`src/rtl/alu_pkg.sv`:
```
// Shared definitions for the ALU issue stage: widths, opcode encoding,
// instruction field positions and small decode helpers.
package alu_pkg;

    localparam int NREGS   = 8;
    localparam int REG_W   = 3;
    localparam int DATA_W  = 8;
    localparam int FLAG_W  = 3;
    localparam int OPC_W   = 4;
    localparam int INSTR_W = 24;

    // Opcode encoding shared with the ALU.
    localparam logic [OPC_W-1:0] OP_ADD     = 4'b0100;
    localparam logic [OPC_W-1:0] OP_CMP     = 4'b0111;
    localparam logic [OPC_W-1:0] OP_LD      = 4'b1000;
    localparam logic [OPC_W-1:0] MAX_OPCODE = 4'd8;

    // Instruction word field positions.
    localparam int OPC_MSB  = 23;
    localparam int OPC_LSB  = 20;
    localparam int RD_MSB   = 19;
    localparam int RD_LSB   = 17;
    localparam int RSA_MSB  = 16;
    localparam int RSA_LSB  = 14;
    localparam int RSB_MSB  = 13;
    localparam int RSB_LSB  = 11;
    localparam int RSV_MSB  = 10;
    localparam int RSV_LSB  = 8;
    localparam int ADDR_MSB = 7;
    localparam int ADDR_LSB = 0;

    // One-hot mask selecting a single register index.
    function automatic logic [NREGS-1:0] reg_onehot(input logic [REG_W-1:0] idx);
        reg_onehot = {{(NREGS-1){1'b0}}, 1'b1} << idx;
    endfunction

    // Opcodes above MAX_OPCODE are dropped by the issue stage.
    function automatic logic opcode_legal(input logic [OPC_W-1:0] op);
        opcode_legal = (op <= MAX_OPCODE);
    endfunction

endpackage

```
`src/rtl/alu_issue_stage_if.sv`:
```
// Instruction-in / ALU-bundle-out handshake bundle of the issue stage.
// master = the environment (instruction source and bundle consumer),
// slave  = the issue stage itself.
interface alu_issue_stage_if;
    import alu_pkg::*;

    logic                 in_valid;
    logic                 in_ready;
    logic [INSTR_W-1:0]   in_instr;
    logic                 out_valid;
    logic                 out_ready;
    logic [OPC_W-1:0]     opcode;
    logic [DATA_W-1:0]    operand_A;
    logic [DATA_W-1:0]    operand_B;
    logic [DATA_W-1:0]    memory_address;
    logic [REG_W-1:0]     out_rd;

    modport master (
        output in_valid, in_instr, out_ready,
        input  in_ready, out_valid, opcode, operand_A, operand_B,
               memory_address, out_rd
    );

    modport slave (
        input  in_valid, in_instr, out_ready,
        output in_ready, out_valid, opcode, operand_A, operand_B,
               memory_address, out_rd
    );

endinterface

```
`src/rtl/alu_regfile.sv`:
```
// 8x8 register file with two combinational read ports (write-first bypass
// from the writeback port) and the architectural flag register.
module alu_regfile
    import alu_pkg::*;
(
    input  logic              clk,
    input  logic              rst,
    input  logic              wb_en,
    input  logic [REG_W-1:0]  wb_addr,
    input  logic [DATA_W-1:0] wb_data,
    input  logic [FLAG_W-1:0] wb_flag,
    input  logic [REG_W-1:0]  rd_addr_a,
    input  logic [REG_W-1:0]  rd_addr_b,
    output logic [DATA_W-1:0] rd_data_a,
    output logic [DATA_W-1:0] rd_data_b,
    output logic [FLAG_W-1:0] flag_q
);

    logic [DATA_W-1:0] regs_r [NREGS];

    // Register and flag storage, written by the ALU writeback port.
    always_ff @(posedge clk or posedge rst) begin
        if (rst) begin
            for (int i = 0; i < NREGS; i++) begin
                regs_r[i] <= {DATA_W{1'b0}};
            end
            flag_q <= {FLAG_W{1'b0}};
        end else if (wb_en) begin
            regs_r[wb_addr] <= wb_data;
            flag_q          <= wb_flag;
        end
    end

    // Read port A: a same-cycle writeback to the same index wins.
    always_comb begin
        if (wb_en && (wb_addr == rd_addr_a)) begin
            rd_data_a = wb_data;
        end else begin
            rd_data_a = regs_r[rd_addr_a];
        end
    end

    // Read port B: a same-cycle writeback to the same index wins.
    always_comb begin
        if (wb_en && (wb_addr == rd_addr_b)) begin
            rd_data_b = wb_data;
        end else begin
            rd_data_b = regs_r[rd_addr_b];
        end
    end

endmodule

```
`src/rtl/alu_issue_stage.sv`:
```
// Decode / operand-fetch stage in front of the 8-bit ALU. Decodes a 24-bit
// instruction, reads two source operands (with writeback bypass) and holds
// the ALU bundle in a single output register.
// Optional build macro ALU_ISSUE_SCOREBOARD_EN adds a pending-destination
// vector that stalls instructions reading a register still in flight.
module alu_issue_stage
    import alu_pkg::*;
(
    input  logic              clk,
    input  logic              rst,
    alu_issue_stage_if.slave  bus,
    input  logic              wb_en,
    input  logic [REG_W-1:0]  wb_addr,
    input  logic [DATA_W-1:0] wb_data,
    input  logic [FLAG_W-1:0] wb_flag,
    output logic [FLAG_W-1:0] flag_q,
    output logic              illegal_op
);

    logic [OPC_W-1:0]  dec_op_s;
    logic [REG_W-1:0]  dec_rd_s;
    logic [REG_W-1:0]  dec_rsa_s;
    logic [REG_W-1:0]  dec_rsb_s;
    logic [DATA_W-1:0] dec_addr_s;
    logic              unused_rsvd_s;
    logic [DATA_W-1:0] rf_a_s;
    logic [DATA_W-1:0] rf_b_s;
    logic              legal_s;
    logic              hold_free_s;
    logic              in_fire_s;
    logic              out_fire_s;

    assign dec_op_s      = bus.in_instr[OPC_MSB:OPC_LSB];
    assign dec_rd_s      = bus.in_instr[RD_MSB:RD_LSB];
    assign dec_rsa_s     = bus.in_instr[RSA_MSB:RSA_LSB];
    assign dec_rsb_s     = bus.in_instr[RSB_MSB:RSB_LSB];
    assign dec_addr_s    = bus.in_instr[ADDR_MSB:ADDR_LSB];
    // Reserved field carries no meaning.
    assign unused_rsvd_s = ^bus.in_instr[RSV_MSB:RSV_LSB];

    assign legal_s     = opcode_legal(dec_op_s);
    assign hold_free_s = ~bus.out_valid | bus.out_ready;
    assign in_fire_s   = bus.in_valid & bus.in_ready;
    assign out_fire_s  = bus.out_valid & bus.out_ready;

    alu_regfile u_regfile (
        .clk       (clk),
        .rst       (rst),
        .wb_en     (wb_en),
        .wb_addr   (wb_addr),
        .wb_data   (wb_data),
        .wb_flag   (wb_flag),
        .rd_addr_a (dec_rsa_s),
        .rd_addr_b (dec_rsb_s),
        .rd_data_a (rf_a_s),
        .rd_data_b (rf_b_s),
        .flag_q    (flag_q)
    );

`ifdef ALU_ISSUE_SCOREBOARD_EN
    logic [NREGS-1:0] pending_r;
    logic [NREGS-1:0] pending_nxt_s;
    logic [NREGS-1:0] busy_s;
    logic             raw_stall_s;

    // Registers still owed a result: pending ones not being written back
    // right now (bypass covers those), plus the destination of the held
    // bundle, which becomes pending the moment it is accepted.
    always_comb begin
        busy_s = pending_r;
        if (wb_en) begin
            busy_s = busy_s & ~reg_onehot(wb_addr);
        end else begin
            busy_s = busy_s;
        end
        if (bus.out_valid) begin
            busy_s = busy_s | reg_onehot(bus.out_rd);
        end else begin
            busy_s = busy_s;
        end
    end

    assign raw_stall_s = bus.in_valid & (busy_s[dec_rsa_s] | busy_s[dec_rsb_s]);
    assign bus.in_ready = hold_free_s & ~raw_stall_s;

    // Next pending vector: writeback clears, bundle acceptance sets (set wins).
    always_comb begin
        pending_nxt_s = pending_r;
        if (wb_en) begin
            pending_nxt_s = pending_nxt_s & ~reg_onehot(wb_addr);
        end else begin
            pending_nxt_s = pending_nxt_s;
        end
        if (out_fire_s) begin
            pending_nxt_s = pending_nxt_s | reg_onehot(bus.out_rd);
        end else begin
            pending_nxt_s = pending_nxt_s;
        end
    end

    // Pending-destination vector storage.
    always_ff @(posedge clk or posedge rst) begin
        if (rst) begin
            pending_r <= {NREGS{1'b0}};
        end else begin
            pending_r <= pending_nxt_s;
        end
    end
`else
    assign bus.in_ready = hold_free_s;
`endif

    // Output bundle register and illegal-opcode pulse. An illegal in_fire can
    // only happen when the register is free, so it simply leaves it empty.
    always_ff @(posedge clk or posedge rst) begin
        if (rst) begin
            bus.out_valid      <= 1'b0;
            bus.opcode         <= {OPC_W{1'b0}};
            bus.operand_A      <= {DATA_W{1'b0}};
            bus.operand_B      <= {DATA_W{1'b0}};
            bus.memory_address <= {DATA_W{1'b0}};
            bus.out_rd         <= {REG_W{1'b0}};
            illegal_op         <= 1'b0;
        end else begin
            illegal_op <= in_fire_s & ~legal_s;
            if (in_fire_s && legal_s) begin
                bus.out_valid      <= 1'b1;
                bus.opcode         <= dec_op_s;
                bus.operand_A      <= rf_a_s;
                bus.operand_B      <= rf_b_s;
                bus.memory_address <= dec_addr_s;
                bus.out_rd         <= dec_rd_s;
            end else if (out_fire_s) begin
                bus.out_valid <= 1'b0;
            end
        end
    end

endmodule

```
`src/flat_wrapper.sv`:
```
// flat-port wrapper written by rule: the top's interface ports become plain ports
module alu_issue_stage_flat import alu_pkg::*;
  (clk, rst, wb_en, wb_addr, wb_data, wb_flag, flag_q, illegal_op, bus_in_valid, bus_in_instr, bus_out_ready, bus_in_ready, bus_out_valid, bus_opcode, bus_operand_A, bus_operand_B, bus_memory_address, bus_out_rd);
  alu_issue_stage_if bus_i ();
  input  logic clk;
  input  logic rst;
  input  logic wb_en;
  input  logic [REG_W-1:0] wb_addr;
  input  logic [DATA_W-1:0] wb_data;
  input  logic [FLAG_W-1:0] wb_flag;
  output logic [FLAG_W-1:0] flag_q;
  output logic illegal_op;
  input wire logic [$bits(bus_i.in_valid)-1:0] bus_in_valid;
  input wire logic [$bits(bus_i.in_instr)-1:0] bus_in_instr;
  input wire logic [$bits(bus_i.out_ready)-1:0] bus_out_ready;
  output wire logic [$bits(bus_i.in_ready)-1:0] bus_in_ready;
  output wire logic [$bits(bus_i.out_valid)-1:0] bus_out_valid;
  output wire logic [$bits(bus_i.opcode)-1:0] bus_opcode;
  output wire logic [$bits(bus_i.operand_A)-1:0] bus_operand_A;
  output wire logic [$bits(bus_i.operand_B)-1:0] bus_operand_B;
  output wire logic [$bits(bus_i.memory_address)-1:0] bus_memory_address;
  output wire logic [$bits(bus_i.out_rd)-1:0] bus_out_rd;
  assign bus_i.in_valid = bus_in_valid;
  assign bus_i.in_instr = bus_in_instr;
  assign bus_i.out_ready = bus_out_ready;
  assign bus_in_ready = bus_i.in_ready;
  assign bus_out_valid = bus_i.out_valid;
  assign bus_opcode = bus_i.opcode;
  assign bus_operand_A = bus_i.operand_A;
  assign bus_operand_B = bus_i.operand_B;
  assign bus_memory_address = bus_i.memory_address;
  assign bus_out_rd = bus_i.out_rd;
  alu_issue_stage u_core (.clk(clk), .rst(rst), .bus(bus_i), .wb_en(wb_en), .wb_addr(wb_addr), .wb_data(wb_data), .wb_flag(wb_flag), .flag_q(flag_q), .illegal_op(illegal_op));
endmodule
```
`config.mk`:
```
export PLATFORM = ihp-sg13g2
export DESIGN_NAME = alu_issue_stage_flat
export DESIGN_NICKNAME = d
export VERILOG_FILES = /design/src/rtl/alu_pkg.sv /design/src/rtl/alu_issue_stage_if.sv /design/src/rtl/alu_regfile.sv /design/src/rtl/alu_issue_stage.sv /design/src/flat_wrapper.sv
export SDC_FILE = /design/constraint.sdc
export NUM_CORES = 1
export LEC_CHECK = 0
export ABC_CLOCK_PERIOD_IN_PS = 2500
export BUFFER_PORTS_ARGS = -buffer_cell sg13g2_buf_2
export CORE_ASPECT_RATIO = 0.6
export CORE_MARGIN = 20
export CORE_UTILIZATION = 62
export CTS_BUF_LIST = sg13g2_buf_8 sg13g2_buf_16
export CTS_CLUSTER_DIAMETER = 40
export DETAILED_ROUTE_END_ITERATION = 8
export PLACE_DENSITY = 0.88
export SLEW_MARGIN = 30
export SYNTH_ARGS = -nofsm -noshare
export SYNTH_HDL_FRONTEND = slang
export SYNTH_HIERARCHICAL = 1
export SYNTH_SLANG_ARGS = --single-unit
```
`constraint.sdc`:
```
create_clock -name clk -period 2.5 [get_ports clk]
set_clock_uncertainty 0.05 [all_clocks]
set_input_delay 0.125 -clock clk [delete_from_list [all_inputs] [get_ports clk]]
set_output_delay 0.125 -clock clk [all_outputs]
set_load 0.05 [all_outputs]
```
# After elaboration in Yosys (flattened, before gate mapping)

Index checks and enable logic that the tools add are counted.

Flip-flop bits (word level): 100
Output and inout bits: 37
Input port bits: 43

Magnitude comparators: 5
Bitwise gates (word level): 9
Equality and inequality tests: 2
Multiplexer cells: 13
Reduce and logical (&&, ||, !) cells: 5

Operator list:

| operator                                                   | count |
|---|---|
| bitwise mux 64 bit                                         | 1 |
| two-way mux 8 bit                                          | 7 |
| binary-select mux 8 bit (select 3 bit)                     | 2 |
| demux 8 bit (select 3 bit)                                 | 1 |
| >= comparator 4 bit, second input constant                 | 3 |
| NOT 3 -> 4 bit                                             | 3 |
| == test 3 bit                                              | 2 |
| less-or-equal comparator 4 bit, second input constant      | 1 |
| logical AND 1 bit                                          | 4 |
| less-than comparator 4 x 1 -> 1 bit, second input constant | 1 |
| bitwise AND 1 bit                                          | 3 |
| two-way mux 1 bit                                          | 2 |
| NOT 1 bit                                                  | 2 |
| nonzero test 2 bit                                         | 1 |
| bitwise OR 1 bit                                           | 1 |

# Depth between registers and ports, before layout

Gate-level depths: netlist of the first run.

Depth after elaboration: 6
Gate-level depth with buffers: 6
Gate-level depth less buffers: 4

# By module

Netlist of the first run, hierarchy kept.

Modules (own cells, without submodules):

| module          | instances | area each (µm²) | cells each | sequential area each (µm²) |
|---|---|---|---|---|
| alu_regfile     | 1         | 7108.8          | 251        | 3282.2 |
| alu_issue_stage | 1         | 2460.3          | 88         | 1616.6 |

# Worst setup path before layout of the first run

No wires, ideal clock.

Kind: register -> register
Start: register, netlist name u_core/bus.out_valid
End: register, netlist name u_core/bus.opcode[3]
Slack: 1.447 ns
Required time: 2.332 ns
Stages on the path, launching flop included: 5
Period minus slack after synthesis: 1.053 ns
Library setup time: 0.118 ns
Arrival time: 0.885 ns
Cell sequence: dfrbpq_1 -> nor2b_1 -> inv_1 -> nand2_1 -> a21o_1

Cells in the longest elaborated chain, start to end: 4

Ends and longest elaborated chain:

| element           | RTL line               | source |
|---|---|---|
| NOT 1 bit         | alu_issue_stage.sv:42  | `assign hold_free_s = ~bus.out_valid \| bus.out_ready;` |
| bitwise OR 1 bit  | alu_issue_stage.sv:42  |  |
| via bus_in_ready  | flat_wrapper.sv:16     | `output wire logic [$bits(bus_i.in_ready)-1:0] bus_in_ready;` |
| bitwise AND 1 bit | alu_issue_stage.sv:43  | `assign in_fire_s = bus.in_valid & bus.in_ready;` |
| logical AND 1 bit | alu_issue_stage.sv:126 | `if (in_fire_s && legal_s) begin` |

The timed path passes the listed nets, and every way through them passes these cells.
A chain may end at the register's enable or synchronous reset.

# Worst setup path in the final report of the first run

Start: input port bus_in_instr[20]
End: register, netlist name u_core/bus.memory_address[7]

Cells in the longest elaborated chain, start to end: 2

Ends and longest elaborated chain:

| element                        | RTL line               | source |
|---|---|---|
| start, declared                | flat_wrapper.sv:14     | `input wire logic [$bits(bus_i.in_instr)-1:0] bus_in_instr;` |
| less-or-equal comparator 4 bit | alu_pkg.sv:39          | `opcode_legal = (op <= MAX_OPCODE);` |
| logical AND 1 bit              | alu_issue_stage.sv:126 |  |

Every way passes these cells.

==> reports/metrics.csv, run 1 <==
metric;value;unit
final net count;510;
CP max stage cell;dlygate4sd3_1;
unrepaired setup endpoints after global routing;no;
VDD IR max;0.00405;V
Metal4 Usage GRT;0;
Yosys cell types;24;
per-cell routed wire length;38.3;µm
initial antenna violation count;0;
Via density;6.89;
Buffers on Ports;76;
status;complete, but fails checks;
min cycle time layout;1.68;ns
Slew @ Worst Pin;0.950;ns
share of layout cells above drive strength 1;0.197;
Crit path top cell by count;buf_1;
GR Util Metal3;0.135;
grt Metal2 use;0.249;
drt first pass iters;4;
Syn Std Cell Area;9570;µm²
Post-Syn Area per Cell;28.2;µm²
Syn-to-layout area delta;15.6;%
max-fanout violation count;1;
failing checks;max-fanout violations;
leading area contributor after synthesis;dfrbpq_1;
number of tapcells;0;
Root Driver;buf_8;
Worst Path Arrival;1.81;ns
die width;200;µm
pin count of the biggest net entering global routing;17;
number of H-tree levels;4;
top post-synthesis cells by area;dfrbpq_1 51%, mux2_1 24%, mux4_1 13%, buf_16 3.3%, buf_8 2.0%;
die height;136;µm
Final Instance Count excl. Fillers;477;
DP HPWL;12900;µm
Starting Density;0.660;
Vias;3286;
most frequent cell after synthesis;mux2_1;
die area;27300;µm²
1st-iter DRT viols;243;
Final Wtd Congestion;0.470;
Synth Register Bits;100;
Post-Syn Instances;339;
worst r2r src;u_core/bus.out_valid;
crit-path cells;dlygate4sd3_1 > buf_2 > or3_1 > a221oi_1 > buf_1 > buf_1 > mux2_1;
Congestion Overflow GR;0;
Final Setup Violations;0;
Clock Path Buffers;2;
Final Hold Fails;0;
first-pass GRT wire length;27400;µm
Worst setup SP type;primary input;
post_cts resized;0;
Ys Warns;5;
Leak;319;nW
PD cells;479;nW/µm²
CP Data Required Time;2.63;ns
setup TNS;0;ns
most used routing layer;Metal2;
Synth top cells by count;126 x mux2_1, 100 x dfrbpq_1, 32 x mux4_1, 11 x buf_4, 11 x inv_1;
Slew headroom;0.621;
DRT Wirelength;18300;µm
Pwr Total;5.30;mW
critical path type;primary input to register;
Worst Setup SP;bus_in_instr[20];
top achievable clock speed;0.595;GHz
CTS buffer count;17;
worst skew pair latency;0.30;ns
ANT nets after route;0;
Clk pin slew, worst setup/hold paths;0.03;ns
hold_sp;bus_in_instr[21];
sequential fraction of the synthesis area;0.512;
period utilization;0.672;
number of antenna diodes;0;
Total GRT Usage;0.0922;
clk sinks;100;
placed insts;423;
Synth top area share;0.512;
slowest cell delay on critical path;0.36;ns
CP max FO;8;
core area;14500;µm²
top_reg_cell synth;dfrbpq_1;
row count;24;
post-synth net total;382;
DR DRC count;0;
worst min path class;primary input to register;
CTS tree;done;
Critical Path End Type;register;
max_cap viols;0;
final max-slew violation count;0;
io pins;80;
vias in the first global route;3514;
post-layout util;0.763;
==> area by class of cell <==
type                    instances  area (µm²)
clock buffers                  17         749
flip-flops and latches        100        4900
inverters                      11        59.9
clock inverters                12        65.3
repair buffers                144        1410
fillers                       524        3440
multi-input cells             193        3880
==> where the power goes <==
group	internal, mW	switching [mW]	total (mW)
Sequential	2.65	0.174	2.82
Clock	0.972	0.485	1.46
Combinational	0.508	0.515	1.02
==> final timing paths <==
| path | end | slack, ns | cells past startpoint |
|---|---|---|---|
| max | u_core/bus.memory_address[7] | 0.82 | 7 |
| min | u_core/bus.opcode[1] | 0.02 | 3 |
| max reg2reg | u_core/bus.memory_address[7] | 1.07 | 4 |
| min reg2reg | u_core/bus.opcode[0] | 0.25 | 2 |
| max in group asynchronous | u_core/u_regfile/regs_r[16] | 1.64 | 5 |
| min in group asynchronous | u_core/bus.operand_A[4] | 0.07 | 2 |
==> cells by family after synthesis <==
kind of cell | Yosys count | share of synthesized area
and+or+nand+nor | 23 | 0.0228
DFF | 100 | 0.512
muxes | 158 | 0.366
buffers and inverters | 46 | 0.0829
xor gates and xnor gates | 6 | 0.00910
AOI/OAI and AO/OA | 6 | 0.00702
==> cells in the final DEF, fill, tap and decap left out <==
cell and n:
a21o_1 2, a221oi_1 1, and3_1 1, buf_1 43, buf_16 16, buf_2 76
buf_8 1, dfrbpq_1 100, dlygate4sd3_1 25, inv_1 23, mux2_1 126, mux4_1 32
nand2_1 4, nand2b_1 1, nand3_1 5, nand4_1 3, nor2_1 1, nor2b_1 2
nor2b_2 1, nor3_1 3, nor4_1 1, o21ai_1 3, or3_1 1, xnor2_1 6
==> layer usage <==
layer | vias up | wire length (µm)
Metal5 | - | 5
Metal1 | 1629 | -
Metal3 | 75 | 7340
Metal4 | 2 | 353
Metal2 | 1580 | 10600
==> per-stage QoR <==
stage               hold WS, ns  worst slack, ns  cell area, µm²
CTS                     0.00361            0.807           11100
finish                   0.0162            0.820           11100
floorplan                 0.174            0.946            9570
detailed placement        0.241            0.757            9840
global route           0.000890            0.739           11100
global placement          0.242            0.757            9840
==> registers in the layout, indices dropped and copies added, names as in the netlist <==
signal                     cells
u_core/bus.operand_B           8
u_core/illegal_op              1
u_core/bus.out_valid           1
u_core/u_regfile/regs_r       64
u_core/bus.memory_address      8
u_core/bus.opcode              4
u_core/u_regfile/flag_q        3
u_core/bus.operand_A           8
u_core/bus.out_rd              3
==> critical path, delay by kind of cell <==
family                 cells  cell delay (ns)
AOI/OAI and AO/OA          1             0.32
buffers and inverters      4             0.97
muxes                      1             0.21
and+or+nand+nor            1             0.18
==> repair_timing <==
action,in CTS,in global routing
endpoints found under the hold margin,35,0
setup buffers,0,0
hold buffers,25,0
(Power assumes the default switching activity.)
==> inputs of run 2 (changes only) <==
--- a/config.mk
+++ b/config.mk
@@ -5,15 +5,16 @@
 export SDC_FILE = /design/constraint.sdc
 export NUM_CORES = 1
 export LEC_CHECK = 0
-export ABC_CLOCK_PERIOD_IN_PS = 2500
+export ABC_AREA = 1
+export ABC_CLOCK_PERIOD_IN_PS = 1700
 export BUFFER_PORTS_ARGS = -buffer_cell sg13g2_buf_2
 export CORE_ASPECT_RATIO = 0.6
 export CORE_MARGIN = 20
-export CORE_UTILIZATION = 62
+export CORE_UTILIZATION = 59
 export CTS_BUF_LIST = sg13g2_buf_8 sg13g2_buf_16
 export CTS_CLUSTER_DIAMETER = 40
 export DETAILED_ROUTE_END_ITERATION = 8
-export PLACE_DENSITY = 0.88
+export PLACE_DENSITY = 0.83
 export SLEW_MARGIN = 30
 export SYNTH_ARGS = -nofsm -noshare
 export SYNTH_HDL_FRONTEND = slang
==> constraint.sdc (replaced) <==
create_clock -name clk -period 1.7 [get_ports clk]
set_clock_uncertainty 0.05 [all_clocks]
set_input_delay 0.085 -clock clk [delete_from_list [all_inputs] [get_ports clk]]
set_output_delay 0.085 -clock clk [all_outputs]
set_load 0.05 [all_outputs]
==> run 2 against run 1 <==
The run still ends with max-fanout violations unresolved. Combinational power grew 31%. Final cell count increased by 97%. Register-to-register slack lost 0.48 ns. Sequential share of layout area decreased by 4.9 points. Synthesized area is 9.4% higher. Core utilization is 2.4 points lower. First-iteration DRC count grew 100%. Global-route usage grew 1.9 points. Clock-buffer cell count unchanged. Routed wire length grew 39%. Sequential power increased by 38%. Critical path type unchanged. Largest cell class unchanged. Highest routed layer unchanged.
==> reports/metrics.csv, run 2 <==
metric;value;unit
top_reg_cell synth;dfrbpq_1;
Synth top cells by count;280 x nand2_1, 129 x nand3_1, 100 x dfrbpq_1, 74 x inv_1, 56 x o21ai_1;
slowest cell delay on critical path;0.39;ns
Post-Syn Instances;773;
number of H-tree levels;4;
Reg area;4900;µm²
final max-slew violation count;0;
Clk pin slew, worst setup/hold paths;0.03;ns
Pwr Total;7.42;mW
ANT nets after route;0;
io pins;80;
commonest non-fill, non-tap cell in the layout;nand2_1;
Final Setup Violations;0;
sequential fraction of the synthesis area;0.468;
Routed Metal2 length;13000;µm
PD cells;596;nW/µm²
die width;212;µm
Buffers on Ports;76;
CTS tree;done;
clk sinks;100;
period utilization;0.701;
Syn-to-layout area delta;18.8;%
top achievable clock speed;0.839;GHz
failing checks;max-fanout violations;
post_cts resized;0;
first-pass GRT wire length;38800;µm
number of tapcells;0;
DP HPWL;18400;µm
DR DRC count;0;
Post-CTS Setup Bufs;0;
Metal4 WL;1860;µm
die area;30300;µm²
die height;143;µm
Critical Path End Type;register;
Starting Density;0.622;
Synth top area share;0.468;
Post-DP Area;11200;µm²
critical path type;primary input to register;
core area;16800;µm²
wire length on Metal3;10300;µm
worst skew pair latency;0.30;ns
min cycle time layout;1.19;ns
Syn Std Cell Area;10500;µm²
share of layout cells above drive strength 1;0.128;
Worst Path Buf+Inv;4;
Final Wtd Congestion;0.481;
CP max FO;8;
Post-Syn Area per Cell;13.5;µm²
post-synth net total;816;
Fill cells;754;
drt first pass iters;5;
Leak;366;nW
max_cap viols;0;
CTS buffer count;17;
Yosys cell types;24;
vias in the first global route;5822;
Worst setup SP type;primary input;
Ys Warns;5;
Slew @ Worst Pin;0.254;ns
design area;12400;µm²
max reg flops;64;
status;complete, but fails checks;
Via density;6.40;
final net count;974;
VDD IR max;0.0106;V
Clock Path Buffers;2;
Total GRT Usage;0.111;
most frequent cell after synthesis;nand2_1;
setup TNS;0;ns
leading area contributor after synthesis;dfrbpq_1;
cell family with most CP delay;buffers and inverters;
Congestion Overflow GR;0;
Vias;6018;
worst min path class;primary input to register;
area of the multi-input gates;4500;µm²
CP max stage cell;dlygate4sd3_1;
per-cell routed wire length;26.9;µm
max-fanout violation count;1;
Synth Register Bits;100;
unrepaired setup endpoints after global routing;no;
commonest non-fill, non-tap cells in the layout;280 x nand2_1, 129 x nand3_1, 100 x dfrbpq_1;
CP Data Required Time;1.83;ns
row count;26;
DRT Wirelength;25300;µm
Worst Path Arrival;1.33;ns
Root Driver;buf_8;
Largest Register;u_core/u_regfile/regs_r;
Slew headroom;0.899;
crit-path cells;dlygate4sd3_1 > buf_2 > nor2_1 > nand2_1 > nand2_2 > buf_1 > buf_1 > nand3_1 > nand2_1;
Final Hold Fails;0;
top post-synthesis cells by area;dfrbpq_1 47%, nand2_1 19%, nand3_1 11%, o21ai_1 4.9%, inv_1 3.8%;
1st-iter DRT viols;496;
initial antenna violation count;0;
number of antenna diodes;0;
pin count of the biggest net entering global routing;17;
-- run 2: cell types whose count changed in the layout (fill, tap and decap cells not counted), moves of 6 or more --
cell     before  now
nand3_1       5  129
xnor2_1       6    0
mux2_1      126    0
nor2_1        1   30
o21ai_1       3   56
a21oi_1       0    6
buf_1        43   82
nand2_1       4  280
inv_1        23   86
nand2_2       0    8
nor2b_1       2   17
mux4_1       32    0
-- run 2: cell families (layout without fill, tap and decap cells) --
family | after synthesis | after routing | synth area share
and+or+nand+nor | 474 | 474 | 0.360
DFF | 100 | 100 | 0.468
xor gates and xnor gates | 4 | 4 | 0.00555
muxes | 3 | 3 | 0.00572
buffers and inverters | 127 | 295 | 0.102
AOI/OAI and AO/OA | 65 | 65 | 0.0579
-- run 2: path summary, 6_finish.rpt --
path | to | cells after the start | from | slack [ns]
max | u_core/bus.memory_address[4] | 9 | bus_in_instr[22] | 0.51
min | u_core/u_regfile/flag_q[2] | 2 | wb_en | 0.02
max reg2reg | u_core/bus.memory_address[4] | 6 | u_core/bus.out_valid | 0.59
min reg2reg | u_core/bus.opcode[1] | 2 | u_core/bus.opcode[1] | 0.24
max in group asynchronous | u_core/u_regfile/regs_r[33] | 4 | rst | 0.97
min in group asynchronous | u_core/u_regfile/regs_r[4] | 2 | rst | 0.10
-- run 2: stage by stage --
step / setup slack [ns] / instances / hold WS (ns) / util
after floorplan: 0.186 / 773 / 0.128 / -
after global placement: 0.422 / 885 / 0.209 / 0.664
after detailed placement: 0.375 / 885 / 0.213 / 0.664
after CTS: 0.599 / 941 / 0.0109 / 0.739
after global routing: 0.480 / 941 / 0.0123 / 0.739
final: 0.508 / 941 / 0.0201 / 0.739
-- run 2: area by class of cell --
cell class              instances  share of cell area
repair buffers                185               0.139
clock buffers                  17              0.0602
multi-input cells             546               0.362
flip-flops and latches        100               0.394
inverters                      81              0.0403
clock inverters                12             0.00525
-- run 2: metal layers --
layer | up-vias | part of all wire | global-route usage
Metal5 | - | 0.0049 | 0.000229
Metal4 | 13 | 0.073 | 0.00563
Metal3 | 372 | 0.41 | 0.165
Metal2 | 2794 | 0.51 | 0.290
Metal1 | 2839 | - | -
-- run 2: timing repair --
| item | 4_1_cts | 5_1_grt |
|---|---|---|
| hold buffers | 27 | 0 |
| endpoints found under the hold margin | 35 | 0 |
| setup endpoints to repair | 0 | 0 |
-- run 2: power breakdown --
part           internal, mW  switching (mW)  total [mW]
Clock                  1.43           0.763        2.19
Combinational         0.435           0.900        1.34
Sequential             3.73           0.153        3.89
==> inputs of run 3 (changes only) <==
--- a/config.mk
+++ b/config.mk
@@ -6,7 +6,7 @@
 export NUM_CORES = 1
 export LEC_CHECK = 0
 export ABC_AREA = 1
-export ABC_CLOCK_PERIOD_IN_PS = 1700
+export ABC_CLOCK_PERIOD_IN_PS = 1210
 export BUFFER_PORTS_ARGS = -buffer_cell sg13g2_buf_2
 export CORE_ASPECT_RATIO = 0.6
 export CORE_MARGIN = 20
==> constraint.sdc (replaced) <==
create_clock -name clk -period 1.21 [get_ports clk]
set_clock_uncertainty 0.05 [all_clocks]
set_input_delay 0.0605 -clock clk [delete_from_list [all_inputs] [get_ports clk]]
set_output_delay 0.0605 -clock clk [all_outputs]
set_load 0.05 [all_outputs]
==> run 3 against run 2 <==
The run still ends with max-fanout violations unresolved. Non-clock buffer count is 17 higher. Sequential share of layout area is 0.73 points lower. Core utilization is 1.4 points higher. Register-to-register slack worse by 0.46 ns. Power is 41% higher. Highest routed layer unchanged.
==> reports/metrics.csv, run 3 (same netlist as run 2, synthesis figures left out) <==
metric;value;unit
status;complete, but fails checks;
failing checks;max-fanout violations;
setup TNS;0;ns
die area;30300;µm²
Critical Path End Type;register;
1st-iter DRT viols;510;
design area;12700;µm²
Fill cells;713;
Final Setup Violations;0;
io pins;80;
CP Data Required Time;1.33;ns
post-layout util;0.753;
number of antenna diodes;0;
row count;26;
Largest Register;u_core/u_regfile/regs_r;
die width;212;µm
Buffers on Ports;76;
commonest non-fill, non-tap cells in the layout;280 x nand2_1, 129 x nand3_1, 100 x dfrbpq_1;
max reg flops;64;
share of layout cells above drive strength 1;0.143;
CTS tree;done;
Starting Density;0.622;
first-pass GRT wire length;39800;µm
CTS buffer count;17;
die height;143;µm
Total GRT Usage;0.115;
pin count of the biggest net entering global routing;17;
area of the multi-input gates;4500;µm²
max-fanout violation count;1;
core area;16800;µm²
vias in the first global route;5897;
Final Hold Fails;0;
period utilization;0.937;
PD cells;824;nW/µm²
number of tapcells;0;
DRT Wirelength;25900;µm
ANT nets after route;0;
final net count;991;
Vias;6038;
Clock Path Buffers;2;
number of H-tree levels;4;
worst min path class;primary input to async pin;
Clk pin slew, worst setup/hold paths;0.03;ns
Reg area;4900;µm²
Leak;361;nW
min cycle time layout;1.13;ns
worst skew pair latency;0.30;ns
initial antenna violation count;0;
VDD IR max;0.0236;V
unrepaired setup endpoints after global routing;no;
commonest non-fill, non-tap cell in the layout;nand2_1;
Final Wtd Congestion;0.492;
clk sinks;100;
final max-slew violation count;0;
drt first pass iters;5;
Worst Path Arrival;1.25;ns
per-cell routed wire length;27.0;µm
DP HPWL;18800;µm
Syn-to-layout area delta;21.1;%
Worst setup SP type;primary input;
Post-DP Area;11300;µm²
Via density;6.30;
Congestion Overflow GR;0;
max_cap viols;0;
top achievable clock speed;0.882;GHz
Root Driver;buf_8;
DR DRC count;0;
Hold WS;0.0121;ns
critical path type;primary input to register;
Slew headroom;0.888;
Slew @ Worst Pin;0.280;ns
CP max FO;8;
-- run 3: cell types whose count changed in the layout (fill, tap and decap cells not counted) --
cell           before  now
buf_8               1    4
dlygate4sd3_1      27   30
inv_2               2    3
buf_1              82   80
buf_4               0    2
buf_2              76   87
inv_1              86   85
-- run 3: routing by layer --
layer,wire [µm],vias to the layer above,part of all wire,track usage
Metal5,74,-,0.0029,0
Metal4,2020,15,0.078,0.00578
Metal3,10700,373,0.41,0.174
Metal2,13100,2782,0.50,0.296
Metal1,-,2868,-,-
-- run 3: through the flow --
stage / power [mW] / setup WS [ns] / instances
2_1_floorplan: 6.68 / 0.280 / 773
3_3_place_gp: 7.16 / 0.107 / 891
3_5_place_dp: 7.26 / -0.0749 / 892
4_1_cts: 10.4 / 0.132 / 951
5_1_grt: 10.8 / 0.0105 / 958
6_report: 10.4 / 0.0766 / 958
-- run 3: final cells by class --
class	instances	share of cell area
inverter	81	0.0397
multi-input combinational	546	0.355
clock buffer	17	0.0591
timing repair buffer	202	0.155
clock inverter	12	0.00515
sequential	100	0.387
-- run 3: critical path, stage by stage --
cell and delay, ns:
dlygate4sd3_1 0.35, buf_2 0.07, inv_1 0.06, a21oi_2 0.16, buf_2 0.15, buf_1 0.18, nand3_1 0.13, nand2_1 0.09
-- run 3: power breakdown --
group          switching [mW]  total (mW)  internal, mW
combinational            1.27        1.91         0.643
clock                    1.06        3.07          2.01
sequential              0.220        5.47          5.25
total                    2.54        10.4          7.90
-- run 3: final timing paths --
kind	to	slack (ns)	start	cells after the start
worst max-delay path	u_core/bus.memory_address[5]	0.08	bus_out_ready	8
worst min-delay path	u_core/u_regfile/regs_r[14]	0.01	rst	2
worst max register to register	u_core/bus.memory_address[5]	0.13	u_core/bus.out_valid	5
worst min register to register	u_core/bus.opcode[0]	0.24	u_core/bus.opcode[0]	2
max in group asynchronous	u_core/u_regfile/regs_r[1]	0.68	rst	4
min in group clk	u_core/bus.opcode[1]	0.12	bus_in_valid	6
-- run 3: what timing repair did --
item | 4_1_cts | 5_1_grt
setup buffers | 0 | 7
resized for setup | 0 | 1
endpoints found under the hold margin | 37 | 0
endpoints found under the setup margin | 0 | 3
hold buffers | 30 | 0
